===== src/rtl/btn_enc_pkg.sv =====
// btn_enc_pkg: shared constants, FSM state type and helpers for the
// button encoder front-end.
package btn_enc_pkg;

    localparam int NUM_BTN = 4;

    typedef enum logic {
        IDLE = 1'b0,
        LOCK = 1'b1
    } btn_enc_state_t;

    // True when at most one bit of v is set.
    function automatic logic onehot_or_zero(input logic [NUM_BTN-1:0] v);
        int unsigned n;
        n = 0;
        for (int i = 0; i < NUM_BTN; i++) begin
            n = n + 32'(v[i]);
        end
        return (n <= 1);
    endfunction

endpackage


===== src/rtl/btn_debounce.sv =====
// btn_debounce: one button line. A 2-flop synchroniser feeds a
// debouncer that only moves its level after DEBOUNCE_CYCLES consecutive
// synchronised samples disagree with it.
module btn_debounce #(
    parameter int DEBOUNCE_CYCLES = 4
) (
    input  logic clk,
    input  logic rst,
    input  logic raw,
    output logic deb
);

    localparam int CW = $clog2(DEBOUNCE_CYCLES + 1);

    logic          s1;
    logic          s;
    logic [CW-1:0] cnt;

    // Two-stage synchroniser for the asynchronous button level.
    always_ff @(posedge clk) begin
        if (rst) begin
            s1 <= 1'b0;
            s  <= 1'b0;
        end else begin
            s1 <= raw;
            s  <= s1;
        end
    end

    // Stability counter: any agreement restarts the count, so a glitch
    // shorter than DEBOUNCE_CYCLES samples never reaches the level.
    always_ff @(posedge clk) begin
        if (rst) begin
            cnt <= '0;
            deb <= 1'b0;
        end else if (s == deb) begin
            cnt <= '0;
        end else if (cnt == CW'(DEBOUNCE_CYCLES - 1)) begin
            deb <= s;
            cnt <= '0;
        end else begin
            cnt <= cnt + 1'b1;
        end
    end

endmodule


===== src/rtl/btn_encoder.sv =====
// btn_encoder: debounces four raw buttons and turns each accepted press
// into a one-cycle one-hot btn strobe, or a one-cycle invalid strobe for
// a multi-button press. After a press the encoder stays locked (busy)
// until every button is released.
// Optional feature: define BTN_ENC_REPEAT_EN to re-emit the held single
// button every REPEAT_CYCLES cycles while locked.
//
// Output contract: btn and invalid are registered, fire-and-forget
// strobes with no handshake; the consumer samples them every cycle and
// they are never high together. busy reflects the FSM state (LOCK).
module btn_encoder
    import btn_enc_pkg::*;
#(
    parameter int DEBOUNCE_CYCLES = 4,
    parameter int REPEAT_CYCLES   = 50
) (
    input  logic               clk,
    input  logic               rst,
    input  logic [NUM_BTN-1:0] raw_btn,
    output logic [NUM_BTN-1:0] btn,
    output logic               invalid,
    output logic               busy
);

    logic [NUM_BTN-1:0] deb;
    logic [NUM_BTN-1:0] deb_q;
    logic [NUM_BTN-1:0] rise;
    logic [NUM_BTN-1:0] btn_n;
    logic               invalid_n;
    btn_enc_state_t     state;
    btn_enc_state_t     state_n;

    for (genvar i = 0; i < NUM_BTN; i++) begin : g_deb
        btn_debounce #(
            .DEBOUNCE_CYCLES(DEBOUNCE_CYCLES)
        ) u_deb (
            .clk(clk),
            .rst(rst),
            .raw(raw_btn[i]),
            .deb(deb[i])
        );
    end

    assign rise = deb & ~deb_q;
    assign busy = (state == LOCK);

`ifdef BTN_ENC_REPEAT_EN
    localparam int RW = $clog2(REPEAT_CYCLES);

    logic [RW-1:0] rcnt;
    logic [RW-1:0] rcnt_n;
`else
    // Parameter kept for a uniform interface; no repeat logic is built.
    logic unused_repeat;
    assign unused_repeat = (REPEAT_CYCLES > 1);
`endif

    // State, strobe and history registers.
    always_ff @(posedge clk) begin
        if (rst) begin
            state   <= IDLE;
            btn     <= '0;
            invalid <= 1'b0;
            deb_q   <= '0;
`ifdef BTN_ENC_REPEAT_EN
            rcnt    <= '0;
`endif
        end else begin
            state   <= state_n;
            btn     <= btn_n;
            invalid <= invalid_n;
            deb_q   <= deb;
`ifdef BTN_ENC_REPEAT_EN
            rcnt    <= rcnt_n;
`endif
        end
    end

    // Next-state and strobe decode; strobes default low so each lasts
    // exactly one cycle.
    always_comb begin
        state_n   = state;
        btn_n     = '0;
        invalid_n = 1'b0;
`ifdef BTN_ENC_REPEAT_EN
        rcnt_n    = '0;
`endif
        case (state)
            IDLE: begin
                // Any rise implies deb is nonzero, so onehot_or_zero here
                // means exactly one button is down.
                if (rise != '0) begin
                    if (onehot_or_zero(deb)) begin
                        btn_n = deb;
                    end else begin
                        invalid_n = 1'b1;
                    end
                    state_n = LOCK;
                end
            end
            LOCK: begin
                if (deb == '0) begin
                    state_n = IDLE;
                end
`ifdef BTN_ENC_REPEAT_EN
                else if (onehot_or_zero(deb) && (deb == deb_q)) begin
                    if (rcnt == RW'(REPEAT_CYCLES - 1)) begin
                        btn_n  = deb;
                        rcnt_n = '0;
                    end else begin
                        rcnt_n = rcnt + 1'b1;
                    end
                end
`endif
            end
            default: begin
                state_n = IDLE;
            end
        endcase
    end

endmodule

===== config.mk =====
export PLATFORM = asap7
export DESIGN_NAME = btn_encoder
export DESIGN_NICKNAME = d
export VERILOG_FILES = /design/src/rtl/btn_enc_pkg.sv /design/src/rtl/btn_debounce.sv /design/src/rtl/btn_encoder.sv
export SDC_FILE = /design/constraint.sdc
export NUM_CORES = 1
export LEC_CHECK = 0
export ABC_AREA = 1
export BUFFER_PORTS_ARGS = -buffer_cell BUFx2_ASAP7_75t_R
export CELL_PAD_IN_SITES_DETAIL_PLACEMENT = 1
export CELL_PAD_IN_SITES_GLOBAL_PLACEMENT = 1
export CORE_ASPECT_RATIO = 0.75
export CORE_MARGIN = 1
export CORE_UTILIZATION = 45
export CORNER = BC
export DETAILED_ROUTE_END_ITERATION = 12
export GPL_ROUTABILITY_DRIVEN = 0
export PLACE_DENSITY_LB_ADDON = 0.25
export SYNTH_ARGS = -nofsm -noshare
export SYNTH_HDL_FRONTEND = slang
export SYNTH_HIERARCHICAL = 1
export SYNTH_MINIMUM_KEEP_SIZE = 0
export SYNTH_SLANG_ARGS = --single-unit

===== constraint.sdc =====
# times in ps, capacitances in fF
create_clock -name clk -period 180 [get_ports clk]
set_input_delay 18 -clock clk [delete_from_list [all_inputs] [get_ports clk]]
set_output_delay 18 -clock clk [all_outputs]
set_load 3 [all_outputs]

==> Word level (Yosys, flattened, before mapping) <==
Index checks and enable logic that the tools add are counted.
{ "word_totals": {"register_bits": 34, "latchBits": 0, "mem_bits_rw": 0, "romBits": 0, "input_bits": 6, "output_inout_bits": 6, "word_cells": 61, "memories": 0} }
{ "classes": {"add_sub_neg": 7, "n_mul": 0, "div": 0, "n_lt_le_gt_ge": 1, "eq_ne": 8, "shift": 0, "mux": 4, "n_bitwise": 9, "reduce_logical": 12} }
{ "ops": {"columns": ["op", "n"], "rows": [
  ["3-bit OR reduction", 5],
  ["3-bit by 1-bit adder with 3-bit output, second input constant", 4],
  ["3-bit by 2-bit equality test with 1-bit output, second input constant", 4],
  ["2-bit AND reduction", 4],
  ["1-bit inverter", 7],
  ["3-bit by 1-bit adder with 4-bit output", 1],
  ["4-bit bitwise AND", 1],
  ["1-bit equality test", 4],
  ["4-bit by 1-bit less-or-equal comparator with 1-bit output, second input constant", 1],
  ["4-bit logical NOT", 1],
  ["4-bit inverter", 1],
  ["4-bit nonzero test", 1],
  ["4-bit OR reduction", 1],
  ["2-bit by 1-bit adder with 3-bit output", 1],
  ["1-bit two-way mux", 3],
  ["1-bit by 1-bit adder with 2-bit output", 1],
  ["1-bit one-hot mux with 2 select lines", 1]
]} }

==> Longest topological paths before layout <==
Gate-level depths: netlist of run 1.
{ "logic_depth": {"word_depth": 6, "depth_mapped": 6, "mapped_depth_nobuf": 6} }

==> Modules after synthesis <==
Netlist of run 1, hierarchy kept.
{ "modules_own_cells": {"columns": ["module", "n_inst", "cells_per_inst", "area_each_um2", "seq_area_each_um2"], "rows": [
  ["btn_debounce", 4, 23, 3.732, 1.750],
  ["btn_encoder", 1, 50, 6.444, 2.916]
]} }

==> Worst setup path after synthesis of run 1 <==
OpenSTA, ideal clock, no wires.
{ "synth_timing": {"kind": "reg-to-reg", "start": "reg g_deb[0].u_deb.deb", "end": "reg btn[0]", "t_arrival_ps": 125.7, "path_slack_ps": 41.3, "path_stages_with_launch": 6, "n_path_buf": 0, "cell_sequence": "DFFHQNx1 > INVx4 > NAND2x1 > NAND2x1 > OAI21x1 > NOR3x1"} }
{ "synth_via": {"elab_chain_len": 6} }
{ "synth_lines": {"columns": ["element", "line", "text"], "rows": [
  ["from (decl)", "btn_debounce.sv:10", "output logic deb"],
  ["from (signal assigned)", "btn_debounce.sv:39", "deb <= s;"],
  ["1-bit by 1-bit adder with 2-bit output", "btn_enc_pkg.sv:17", "n = n + 32'(v[i]);"],
  ["2-bit by 1-bit adder with 3-bit output", "btn_enc_pkg.sv:17", null],
  ["3-bit by 1-bit adder with 4-bit output", "btn_enc_pkg.sv:17", null],
  ["4-bit by 1-bit less-or-equal comparator with 1-bit output", "btn_enc_pkg.sv:19", "return (n <= 1);"],
  ["1-bit inverter (no source line)", null, null],
  ["4-bit OR reduction (no source line)", null, null],
  ["to (signal assigned)", "btn_encoder.sv:70", "btn <= btn_n;"],
  ["to (decl)", "btn_encoder.sv:20", "output logic [NUM_BTN-1:0] btn,"]
]} }
Several ways; a longest one is shown, not always the timed one.
A chain may end at the register's enable or synchronous reset.

==> Worst setup path in the final report of run 1 <==
{ "layout_timing": {"start": "reg g_deb[3].u_deb.deb", "end": "reg btn[1]"} }
{ "layout_via": {"elab_chain_len": 4} }
{ "layout_lines": {"columns": ["element", "line"], "rows": [
  ["from (decl)", "btn_debounce.sv:10"],
  ["from (signal assigned)", "btn_debounce.sv:39"],
  ["3-bit by 1-bit adder with 4-bit output or 4-bit bitwise AND (tied branches)", "btn_enc_pkg.sv:17, btn_encoder.sv:44"],
  ["4-bit by 1-bit less-or-equal comparator with 1-bit output or 4-bit nonzero test (tied branches)", "btn_enc_pkg.sv:19, btn_encoder.sv:92"],
  ["1-bit inverter (no source line)", null],
  ["4-bit OR reduction (no source line) (*)", null]
]} }
Every way passes the cells marked *; elsewhere a longest branch is shown, timed or not.

==> results of run 1 <==
[flip-flops by register name, summed over array words and instances, names as in the netlist]
register,count
g_deb.u_deb/cnt,12
g_deb.u_deb/s1,4
btn,4
g_deb.u_deb/s,4
busy,1
g_deb.u_deb/deb,4
invalid,1
deb_q,4
[cells in the mapped netlist]
cell	n	area share
AND2x4	4	0.027
INVx4	4	0.016
AND2x2	10	0.041
AND3x2	4	0.019
DFFHQNx1	34	0.46
NOR2x2	9	0.061
AOI21x1	5	0.027
NOR3x1	13	0.098
BUFx2	1	0.0034
INVx2	4	0.011
OAI21x1	6	0.033
INVx1	16	0.033
AO21x1	1	0.0041
NOR2x1	9	0.037
NAND2x2	13	0.089
NAND2x1	9	0.037
[critical path, stage by stage (launching register included)]
cell and delay [ps]:
DFFHQNx1 55, INVx4 13, NAND2x1 16, AND2x2 18
OAI21x1 18, NOR3x1 11
[repair_timing]
item,CTS,global route
setup endpoints to repair,0,0
hold buffers,4,3
hold endpoints to repair,4,3
[per-stage QoR]
| stage | setup WS [ps] | power (mW) |
|---|---|---|
| floorplan | 41.32 | 0.3181 |
| global placement | 34.24 | 0.3234 |
| detailed placement | 33.09 | 0.3239 |
| CTS | 35.86 | 0.5059 |
| global route | 29.89 | 0.5161 |
| finish | 36.56 | 0.5036 |
[power breakdown]
part	internal, mW	leakage, nW	switching, mW
clock	0.0950	0.576	0.0931
sequential	0.286	5.58	0.00344
combinational	0.0109	8.84	0.0150
[worst max path at each step]
| stage | startpoint | endpoint | slack (ps) | cells after the start |
|---|---|---|---|---|
| after floorplan | g_deb[0].u_deb/deb | btn[0] | 41 | 5 |
| after global placement | g_deb[1].u_deb/deb | btn[1] | 34 | 5 |
| after detailed placement | g_deb[1].u_deb/deb | btn[1] | 33 | 5 |
| after CTS | g_deb[3].u_deb/deb | btn[3] | 36 | 5 |
| after global routing | g_deb[3].u_deb/deb | btn[1] | 30 | 5 |
| final | g_deb[3].u_deb/deb | btn[1] | 37 | 5 |
[area by class of cell]
| type | instances | share of cell area |
|---|---|---|
| clock buffers | 8 | 0.03197 |
| multi-input cells | 83 | 0.4103 |
| inverters | 24 | 0.05210 |
| well taps | 42 | 0.04973 |
| repair buffers | 18 | 0.05329 |
| flip-flops and latches | 34 | 0.4026 |
[per-layer routing]
layer / global-route usage / routed length [µm] / share of wire
M7: 0 / 0 / 0
M6: 0 / 0 / 0
M2: 0.09486 / 111 / 0.41
M4: 0.02513 / 16 / 0.059
M5: 0.01493 / 7 / 0.026
M3: 0.1034 / 136 / 0.50
[cells by family after synthesis]
group / after synthesis / synth area share
buffers and inverters: 25 / 0.06344
AND/OR/NAND/NOR: 71 / 0.4086
AO/OA/AOI/OAI: 12 / 0.06412
flip-flops: 34 / 0.4638
[layout by cell type (no fill, tap or decap), drive strengths merged]
cell type | netlist | routed
DFFHQN | 34 | 34
BUF | 1 | 26
INV | 24 | 24
NAND2 | 22 | 22
NOR2 | 18 | 18
AND2 | 14 | 14
NOR3 | 13 | 13
OAI21 | 6 | 6
AOI21 | 5 | 5
AND3 | 4 | 4
AO21 | 1 | 1
==> out/results.tsv, run 1 <==
stage	metric	value	unit
sta	finalHoldViolCount	0	
job	maxCapViolations	0	
finish	fillers	294	
cts	cts_sinks	34	
finish	finalNonFillerCells	209	
finish	multi_input_area	10.10	µm²
sta	worstMarginPinSlew	78.82	ps
routing	wl_per_cell	1.301	µm
routing	drtIter0Drc	7	
critical_path	r2r-start	g_deb[3].u_deb/deb	
cts	cts-buffers-inserted	5	
sta	fin_skew	3.096	ps
worst_hold_path	hold_depth	3	
grt	grt_usage	0.04885	
finish	final_nets	172	
synth	synth_nets	148	
cts	cts-htree-levels	2	
power	leakage	15.00	nW
grt	first_global_vias	1213	
routing	postRouteAntennaNets	0	
critical_path	path_class	flip-flop to flip-flop	
floorplanning	chipHeight	7.969	µm
run_status	status	complete, no violations	
floorplanning	io-pin-count	12	
sta	rsz0062_at_grt	false	
routing	firstDrtPassIters	2	
sta	holdWs	2.547	ps
worst_hold_path	min_to	g_deb[1].u_deb/s1	
critical_path	rr_worst_depth	5	
sta	setup_violations	0	
cts	ctsResizeCount	0	
cts	cts_setup_buffers	0	
synth	ys_types	16	
cts	clk_pin_slew_worst_paths	24	ps
routing	dr_total_vias	1098	
synth	synth_area	21.37	µm²
floorplanning	start_util	0.4781	
sta	period_share	0.7969	
critical_path	required	206	ps
finish	areaGrowthSynthToFinish	15.21	%
sta	finalCriticalPeriod	143.4	ps
cts	clk_latency	37	ps
worst_hold_path	hp-class	input pin to flip-flop	
synth	yosysWarnings	36	
synth	synthCells	142	
critical_path	r2r_end	btn[1]	
routing	wl	272	µm
floorplanning	fp.dieW	9.958	µm
routing	drc_errors	0	
cts	clockBufferDepth	2	
placed_design	place_area	23.33	µm²
synth	synth_area_per_cell	0.1505	µm²
finish	regArea	9.914	µm²
critical_path	crit_arrival	170	ps
critical_path	cp-start-kind	flip-flop	
sta	finalSetupTns	0	ps
critical_path	ff2ff_setup_slack	37	ps
power	pwr_density_cell	20450	nW/µm²
routing	routed_via_density	5.254	
placed_design	io_buffers	11	
sta	max_slew_margin	0.7537	
placed_design	hpwl	221.7	µm
synth	ys_seq_elements	34	
finish	final_core_util	0.5509	
critical_path	end_kind	flip-flop	
sta	finalMaxSlewViolations	0	
worst_hold_path	hp-start	raw_btn[1]	
floorplanning	core	44.70	µm²
floorplanning	die_area	79.36	µm²
grt	grt_max_degree	20	
placed_design	dp.cells	194	
synth	ys_seq_area_frac	0.4638	
cts	tritoncts	built	
finish	antenna_cells	0	
finish	drive_gt1_frac	0.4431	
grt	overflow	0	
floorplanning	num_rows	21	
sta	fmax	6971	MHz
power	irDropWorstVdd	0.005036	V
cts	clock_tree.root_cell	BUFx2	
grt	grt_pass1_wl	482	µm
critical_path	path_max_fanout	5	
finish	design_area	24.63	µm²
No activity file was read; power rests on OpenSTA's default activity.
==> inputs of run 2 (changes only) <==
--- a/config.mk
+++ b/config.mk
@@ -5,13 +5,13 @@
 export SDC_FILE = /design/constraint.sdc
 export NUM_CORES = 1
 export LEC_CHECK = 0
-export ABC_AREA = 1
+export ABC_AREA = 0
 export BUFFER_PORTS_ARGS = -buffer_cell BUFx2_ASAP7_75t_R
 export CELL_PAD_IN_SITES_DETAIL_PLACEMENT = 1
 export CELL_PAD_IN_SITES_GLOBAL_PLACEMENT = 1
 export CORE_ASPECT_RATIO = 0.75
 export CORE_MARGIN = 1
-export CORE_UTILIZATION = 45
+export CORE_UTILIZATION = 42
 export CORNER = BC
 export DETAILED_ROUTE_END_ITERATION = 12
 export GPL_ROUTABILITY_DRIVEN = 0
==> constraint.sdc (replaced) <==
# times in ps, capacitances in fF
create_clock -name clk -period 120 [get_ports clk]
set_input_delay 12 -clock clk [delete_from_list [all_inputs] [get_ports clk]]
set_output_delay 12 -clock clk [all_outputs]
set_load 3 [all_outputs]
==> run 2 against run 1 <==
  * Largest cell class is now flip-flops and latches
  * Highest routed layer unchanged
  * Worst setup slack got worse by 46 ps
  * The run now ends with setup timing unresolved
  * Count of clock-buffer cells in the layout fell by 2
  * Global-route usage barely moved
  * Largest power group unchanged
  * Cell area fell by 12%
  * Sequential share of layout area rose by 5.5 points
==> out/results.tsv, run 2 <==
stage	metric	value	unit
finish	antenna_cells	0	
floorplanning	die_area	71.51	µm²
cts	cts-htree-levels	2	
placed_design	dpl_worst_slack	-11.88	ps
finish	finalNonFillerCells	194	
grt	grt_pass1_wl	430	µm
sta	max_slew_margin	0.9162	
synth	synth_area_leaders	DFFHQNx1, AND3x1, INVx1, AND2x2, OA211x2	
sta	rsz0062_at_grt	true	
routing	dr_total_vias	1005	
synth	async_reset_ff_frac	0	
power	leakage	13.98	nW
routing	wl_per_cell	1.242	µm
worst_hold_path	hp-class	input pin to flip-flop	
grt	gr-usage-m3	0.09733	
finish	areaGrowthSynthToFinish	24.27	%
synth	yosysWarnings	36	
synth	synth_top_area_share	0.5690	
sta	fin_skew	2.482	ps
synth	ys_types	15	
sta	finalCriticalPeriod	129.3	ps
routing	drtIter0Drc	5	
floorplanning	io-pin-count	12	
grt	grt_max_degree	10	
critical_path	path_max_fanout	3	
synth	synth.most_common_cell	DFFHQNx1	
floorplanning	core	39.95	µm²
placed_design	io_buffers	11	
routing	routed_via_density	5.180	
grt	grt_usage	0.04880	
sta	worstMarginPinSlew	26.81	ps
finish	drive_gt1_frac	0.4610	
cts	clk_pin_slew_worst_paths	21	ps
finish	largest_reg_flops	12	
floorplanning	chipHeight	7.578	µm
synth	synth_common_cells	DFFHQNx1, INVx1, AND3x1	
power	irDropWorstVdd	0.006529	V
critical_path	end_kind	flip-flop	
sta	setup_ws	-9.285	ps
synth	synth_nets	122	
floorplanning	num_rows	20	
cts	clk_latency	37	ps
sta	fmax	7735	MHz
cts	clockBufferDepth	2	
power	pwr_density_cell	31100	nW/µm²
synth	ys_seq_area_frac	0.5690	
sta	finalHoldViolCount	0	
critical_path	path_class	flip-flop to flip-flop	
sta	period_share	1.077	
floorplanning	fp.dieW	9.437	µm
routing	firstDrtPassIters	2	
cts	cts_sinks	34	
critical_path	path_cells	INVx2 -> BUFx3 -> MAJx2 -> NOR2x1 -> AND3x1	
synth	ys_seq_elements	34	
grt	gr-usage-m2	0.09119	
floorplanning	start_util	0.4361	
grt	first_global_vias	1084	
finish	largest-register	g_deb.u_deb/cnt	
routing	postRouteAntennaNets	0	
finish	final_core_util	0.5420	
job	maxCapViolations	0	
finish	final_nets	161	
grt	overflow	0	
synth	synth_area_per_cell	0.1502	µm²
sta	setup_violations	7	
synth	ys_dominant_reg_cell	DFFHQNx1	
run_status	violations	setup timing	
critical_path	crit_arrival	158	ps
cts	tritoncts	built	
critical_path	cp-start-kind	flip-flop	
synth	synth_area	17.42	µm²
synth	synth_area_leader_cell	DFFHQNx1	
critical_path	required	149	ps
grt	grt_use_m4	0.02360	
sta	finalMaxSlewViolations	0	
routing	drc_errors	0	
routing	wl	241	µm
cts	cts-buffers-inserted	5	
placed_design	dp.cells	177	
finish	layout_common_cells	DFFHQNx1, BUFx2, INVx1	
finish	final_common_cell	DFFHQNx1	
placed_design	hpwl	189.2	µm
critical_path	max_stage_delay	44	ps
critical_path	critPathSlowestCell	DFFHQNx1	
run_status	status	finished with violations	
cts	clock_tree.root_cell	BUFx2	
synth	synthCells	116	
grt	busiest_layer	M3	
==> run 2: changes by cell type after synthesis, sizes merged, moves of 5 or more <==
cell / delta
AND3: +9
NOR3: -13
AOI21: -5
AND2: -6
XOR2: +8
NAND2: -18
OA211: +6
NOR2: -13
==> run 2: layer usage <==
| layer | vias up | wire (µm) |
|---|---|---|
| M1 | 441 | - |
| M2 | 521 | 102 |
| M3 | 32 | 113 |
| M4 | 11 | 16 |
| M5 | 0 | 8 |
| M6 | 0 | 0 |
| M7 | - | 0 |
==> run 2: final timing paths <==
kind,start,to,slack (ps),cells past startpoint
max,g_deb[3].u_deb/deb,btn[3],-9,5
min,raw_btn[1],g_deb[1].u_deb/s1,9,4
min reg2reg,g_deb[0].u_deb/s1,g_deb[0].u_deb/s,32,1
max reg2reg,g_deb[3].u_deb/deb,btn[3],-9,5
==> run 2: cell type report <==
| cell class | instances | area [µm²] |
|---|---|---|
| Clock buffer | 6 | 0.4811 |
| Fill cell | 294 | 18.30 |
| Inverter | 20 | 0.9331 |
| Multi-Input combinational cell | 62 | 6.634 |
| Sequential cell | 34 | 9.914 |
| Tap cell | 40 | 1.166 |
| Timing Repair Buffer | 32 | 2.522 |
==> run 2: cells by family (layout without fill, tap and decap cells) <==
group,count (synthesis),in the layout,synth area share
and+or+nand+nor,41,41,0.2126
DFF,34,34,0.5690
buffers and inverters,20,58,0.05021
AOI/OAI and AO/OA,12,12,0.08368
xor gates and xnor gates,8,8,0.07699
adders and majority gates,1,1,0.007531
==> run 2: stage by stage <==
step / hold slack [ps] / instance area (µm²) / setup TNS [ps] / power [mW]
floorplan: 7.206 / 17.48 / -97.21 / 0.4675
global placement: 25.89 / 20.32 / -48.49 / 0.4767
detailed placement: 26.01 / 20.32 / -60.20 / 0.4775
CTS: 6.963 / 21.56 / -51.74 / 0.6788
global route: 6.239 / 21.65 / -69.93 / 0.6938
finish: 8.539 / 21.65 / -49.73 / 0.6734
==> run 2: repair_timing <==
item | 4_1_cts | 5_1_grt
gates cloned | 0 | 0
endpoints found under the hold margin | 8 | 0
endpoints found under the setup margin | 7 | 7
resized for setup | 1 | 0
pin swaps | 1 | 1
setup buffers | 1 | 1
hold buffers | 9 | 0
==> run 2: worst max-delay path, delay by kind of cell, from the launching register on <==
family,cells,cell delay [ps]
AND/OR/NAND/NOR,2,31
flip-flops,1,44
buffers and inverters,2,24
adder cells (fa/ha/maj),1,22
==> run 2: power breakdown <==
part,internal [mW],switching [mW]
clock network,0.0764,0.130
logic,0.0184,0.0139
registers,0.430,0.00476
total,0.524,0.149
==> inputs of run 3 (changes only) <==
--- a/config.mk
+++ b/config.mk
@@ -15,6 +15,8 @@
 export CORNER = BC
 export DETAILED_ROUTE_END_ITERATION = 12
 export GPL_ROUTABILITY_DRIVEN = 0
+export GPL_TIMING_DRIVEN = 0
+export HOLD_SLACK_MARGIN = 3.0
 export PLACE_DENSITY_LB_ADDON = 0.25
 export SYNTH_ARGS = -nofsm -noshare
 export SYNTH_HDL_FRONTEND = slang
==> run 3 against run 2 <==
  * The run still ends with setup timing unresolved
  * Worst hold slack lost 0.72 ps
  * Power grew 11%
  * Cell count increased by 1.0%
  * Non-clock buffer count is the same
  * First-iteration DRC count increased by 120%
  * Critical endpoint is now invalid
  * Worst setup slack worse by 1.3 ps
  * Critical path depth decreased by 1
  * Clock skew is essentially flat
  * Sequential cell count did not move
  * Largest cell class unchanged
==> out/results.tsv, run 3 (synthesis results as in run 2) <==
stage	metric	value	unit
routing	drtIter0Drc	11	
cts	clk_latency	37	ps
grt	grt_pass1_wl	437	µm
critical_path	path_class	flip-flop to flip-flop	
power	power	747.5	µW
sta	fmax	7660	MHz
routing	drc_errors	0	
cts	cts-htree-levels	2	
finish	drive_gt1_frac	0.5000	
worst_hold_path	hp-start	raw_btn[1]	
cts	cts_sinks	34	
power	switching_share	0.2118	
sta	fin_skew	2.489	ps
floorplanning	num_rows	20	
power	pwr_density_cell	33400	nW/µm²
routing	postRouteAntennaNets	0	
routing	dr_total_vias	1033	
sta	max_slew_margin	0.9109	
cts	tritoncts	built	
critical_path	end_kind	flip-flop	
cts	clk_pin_slew_worst_paths	23	ps
sta	period_share	1.088	
finish	final_common_cell	DFFHQNx1	
sta	finalCriticalPeriod	130.5	ps
routing	wl_m4	15	µm
finish	layout_common_cells	DFFHQNx1, BUFx2, INVx1	
sta	rsz0062_at_grt	true	
job	maxCapViolations	0	
sta	worstMarginPinSlew	28.50	ps
grt	grt_max_degree	11	
placed_design	io_buffers	11	
floorplanning	die_area	71.51	µm²
worst_hold_path	hp-class	input pin to flip-flop	
cts	clockBufferDepth	2	
power	irDropWorstVdd	0.007592	V
critical_path	critPathLaunch	g_deb[3].u_deb/deb	
power	combPwrFrac	0.042	
grt	first_global_vias	1051	
finish	largest-register	g_deb.u_deb/cnt	
power	pwr-share-seq	0.581	
critical_path	required	156	ps
routing	firstDrtPassIters	3	
sta	holdWs	7.815	ps
finish	final_nets	161	
cts	clock_tree.root_cell	BUFx2	
floorplanning	start_util	0.4361	
sta	finalSetupTns	-53.28	ps
critical_path	path_max_fanout	5	
power	p_int	589.2	µW
grt	grt_usage	0.04931	
finish	antenna_cells	0	
finish	largest_reg_flops	12	
routing	top_layer	M5	
critical_path	crit_arrival	167	ps
sta	finalMaxSlewViolations	0	
floorplanning	fp.dieW	9.437	µm
routing	wl	256	µm
routing	wl_m2	101	µm
power	power_switching	158.3	µW
placed_design	dp.cells	167	
routing	wl_per_cell	1.306	µm
critical_path	r2r-start	g_deb[3].u_deb/deb	
sta	setup_ws	-10.55	ps
routing	routed_via_density	5.270	
run_status	violations	setup timing	
cts	cts-buffers-inserted	5	
finish	finalNonFillerCells	196	
floorplanning	chipHeight	7.578	µm
floorplanning	core	39.95	µm²
grt	overflow	0	
power	clkPwrFrac	0.378	
floorplanning	io-pin-count	12	
placed_design	hpwl	170.3	µm
sta	finalHoldViolCount	0	
finish	areaGrowthSynthToFinish	28.45	%
power	leakage	15.31	nW
sta	setup_violations	7	
run_status	status	finished with violations	
critical_path	cp-start-kind	flip-flop	
routing	route.m3.wl	135	µm
## run 3: cell type report
class | instances | area, µm²
sequential | 34 | 9.973
fill | 272 | 17.57
tap | 40 | 1.166
multi-input combinational | 62 | 6.692
timing repair buffer | 32 | 2.799
clock buffer | 8 | 0.7873
inverter | 20 | 0.9623
## run 3: repair_timing
| action | in CTS | in global routing |
|---|---|---|
| pin swaps | 6 | 5 |
| gates resized for setup | 6 | 5 |
| endpoints found under the hold margin | 8 | 0 |
| setup endpoints to repair | 7 | 8 |
| setup buffers | 9 | 2 |
| hold buffers | 10 | 0 |
## run 3: power by group through the flow
| stage | registers [mW] | clock network (mW) | logic, mW |
|---|---|---|---|
| global placement | 0.451 | 0 | 0.0234 |
| global route | 0.434 | 0.298 | 0.0332 |
| detailed placement | 0.451 | 0 | 0.0238 |
| finish | 0.434 | 0.282 | 0.0313 |
| floorplan | 0.451 | 0 | 0.0166 |
| CTS | 0.434 | 0.284 | 0.0313 |
## run 3: final timing paths
| check | to | slack [ps] | cells past startpoint |
|---|---|---|---|
| min reg2reg | g_deb[2].u_deb/s | 32 | 1 |
| max | invalid | -11 | 4 |
| max reg2reg | invalid | -11 | 4 |
| min | g_deb[1].u_deb/s1 | 8 | 4 |
## run 3: metrics by stage
stage / worst slack [ps] / area [µm²] / utilization
2_1_floorplan: -23.54 / 17.48 / -
3_3_place_gp: -28.56 / 19.45 / 0.4869
3_5_place_dp: -29.01 / 19.45 / 0.4869
4_1_cts: -10.60 / 22.02 / 0.5511
5_1_grt: -13.88 / 22.38 / 0.5602
6_report: -10.55 / 22.38 / 0.5602
## run 3: critical path, cell delays in order (launching register included)
cell and delay [ps]:
DFFHQNx2 48, INVx3 8, AO22x2 20, OA211x2 27
OA211x2 28
## run 3: layer usage
layer / global-route usage / vias up
M7: 0 / -
M6: 0 / 0
M5: 0.01745 / 0
M4: 0.02648 / 7
M3: 0.1040 / 24
M2: 0.09281 / 560
M1: - / 442
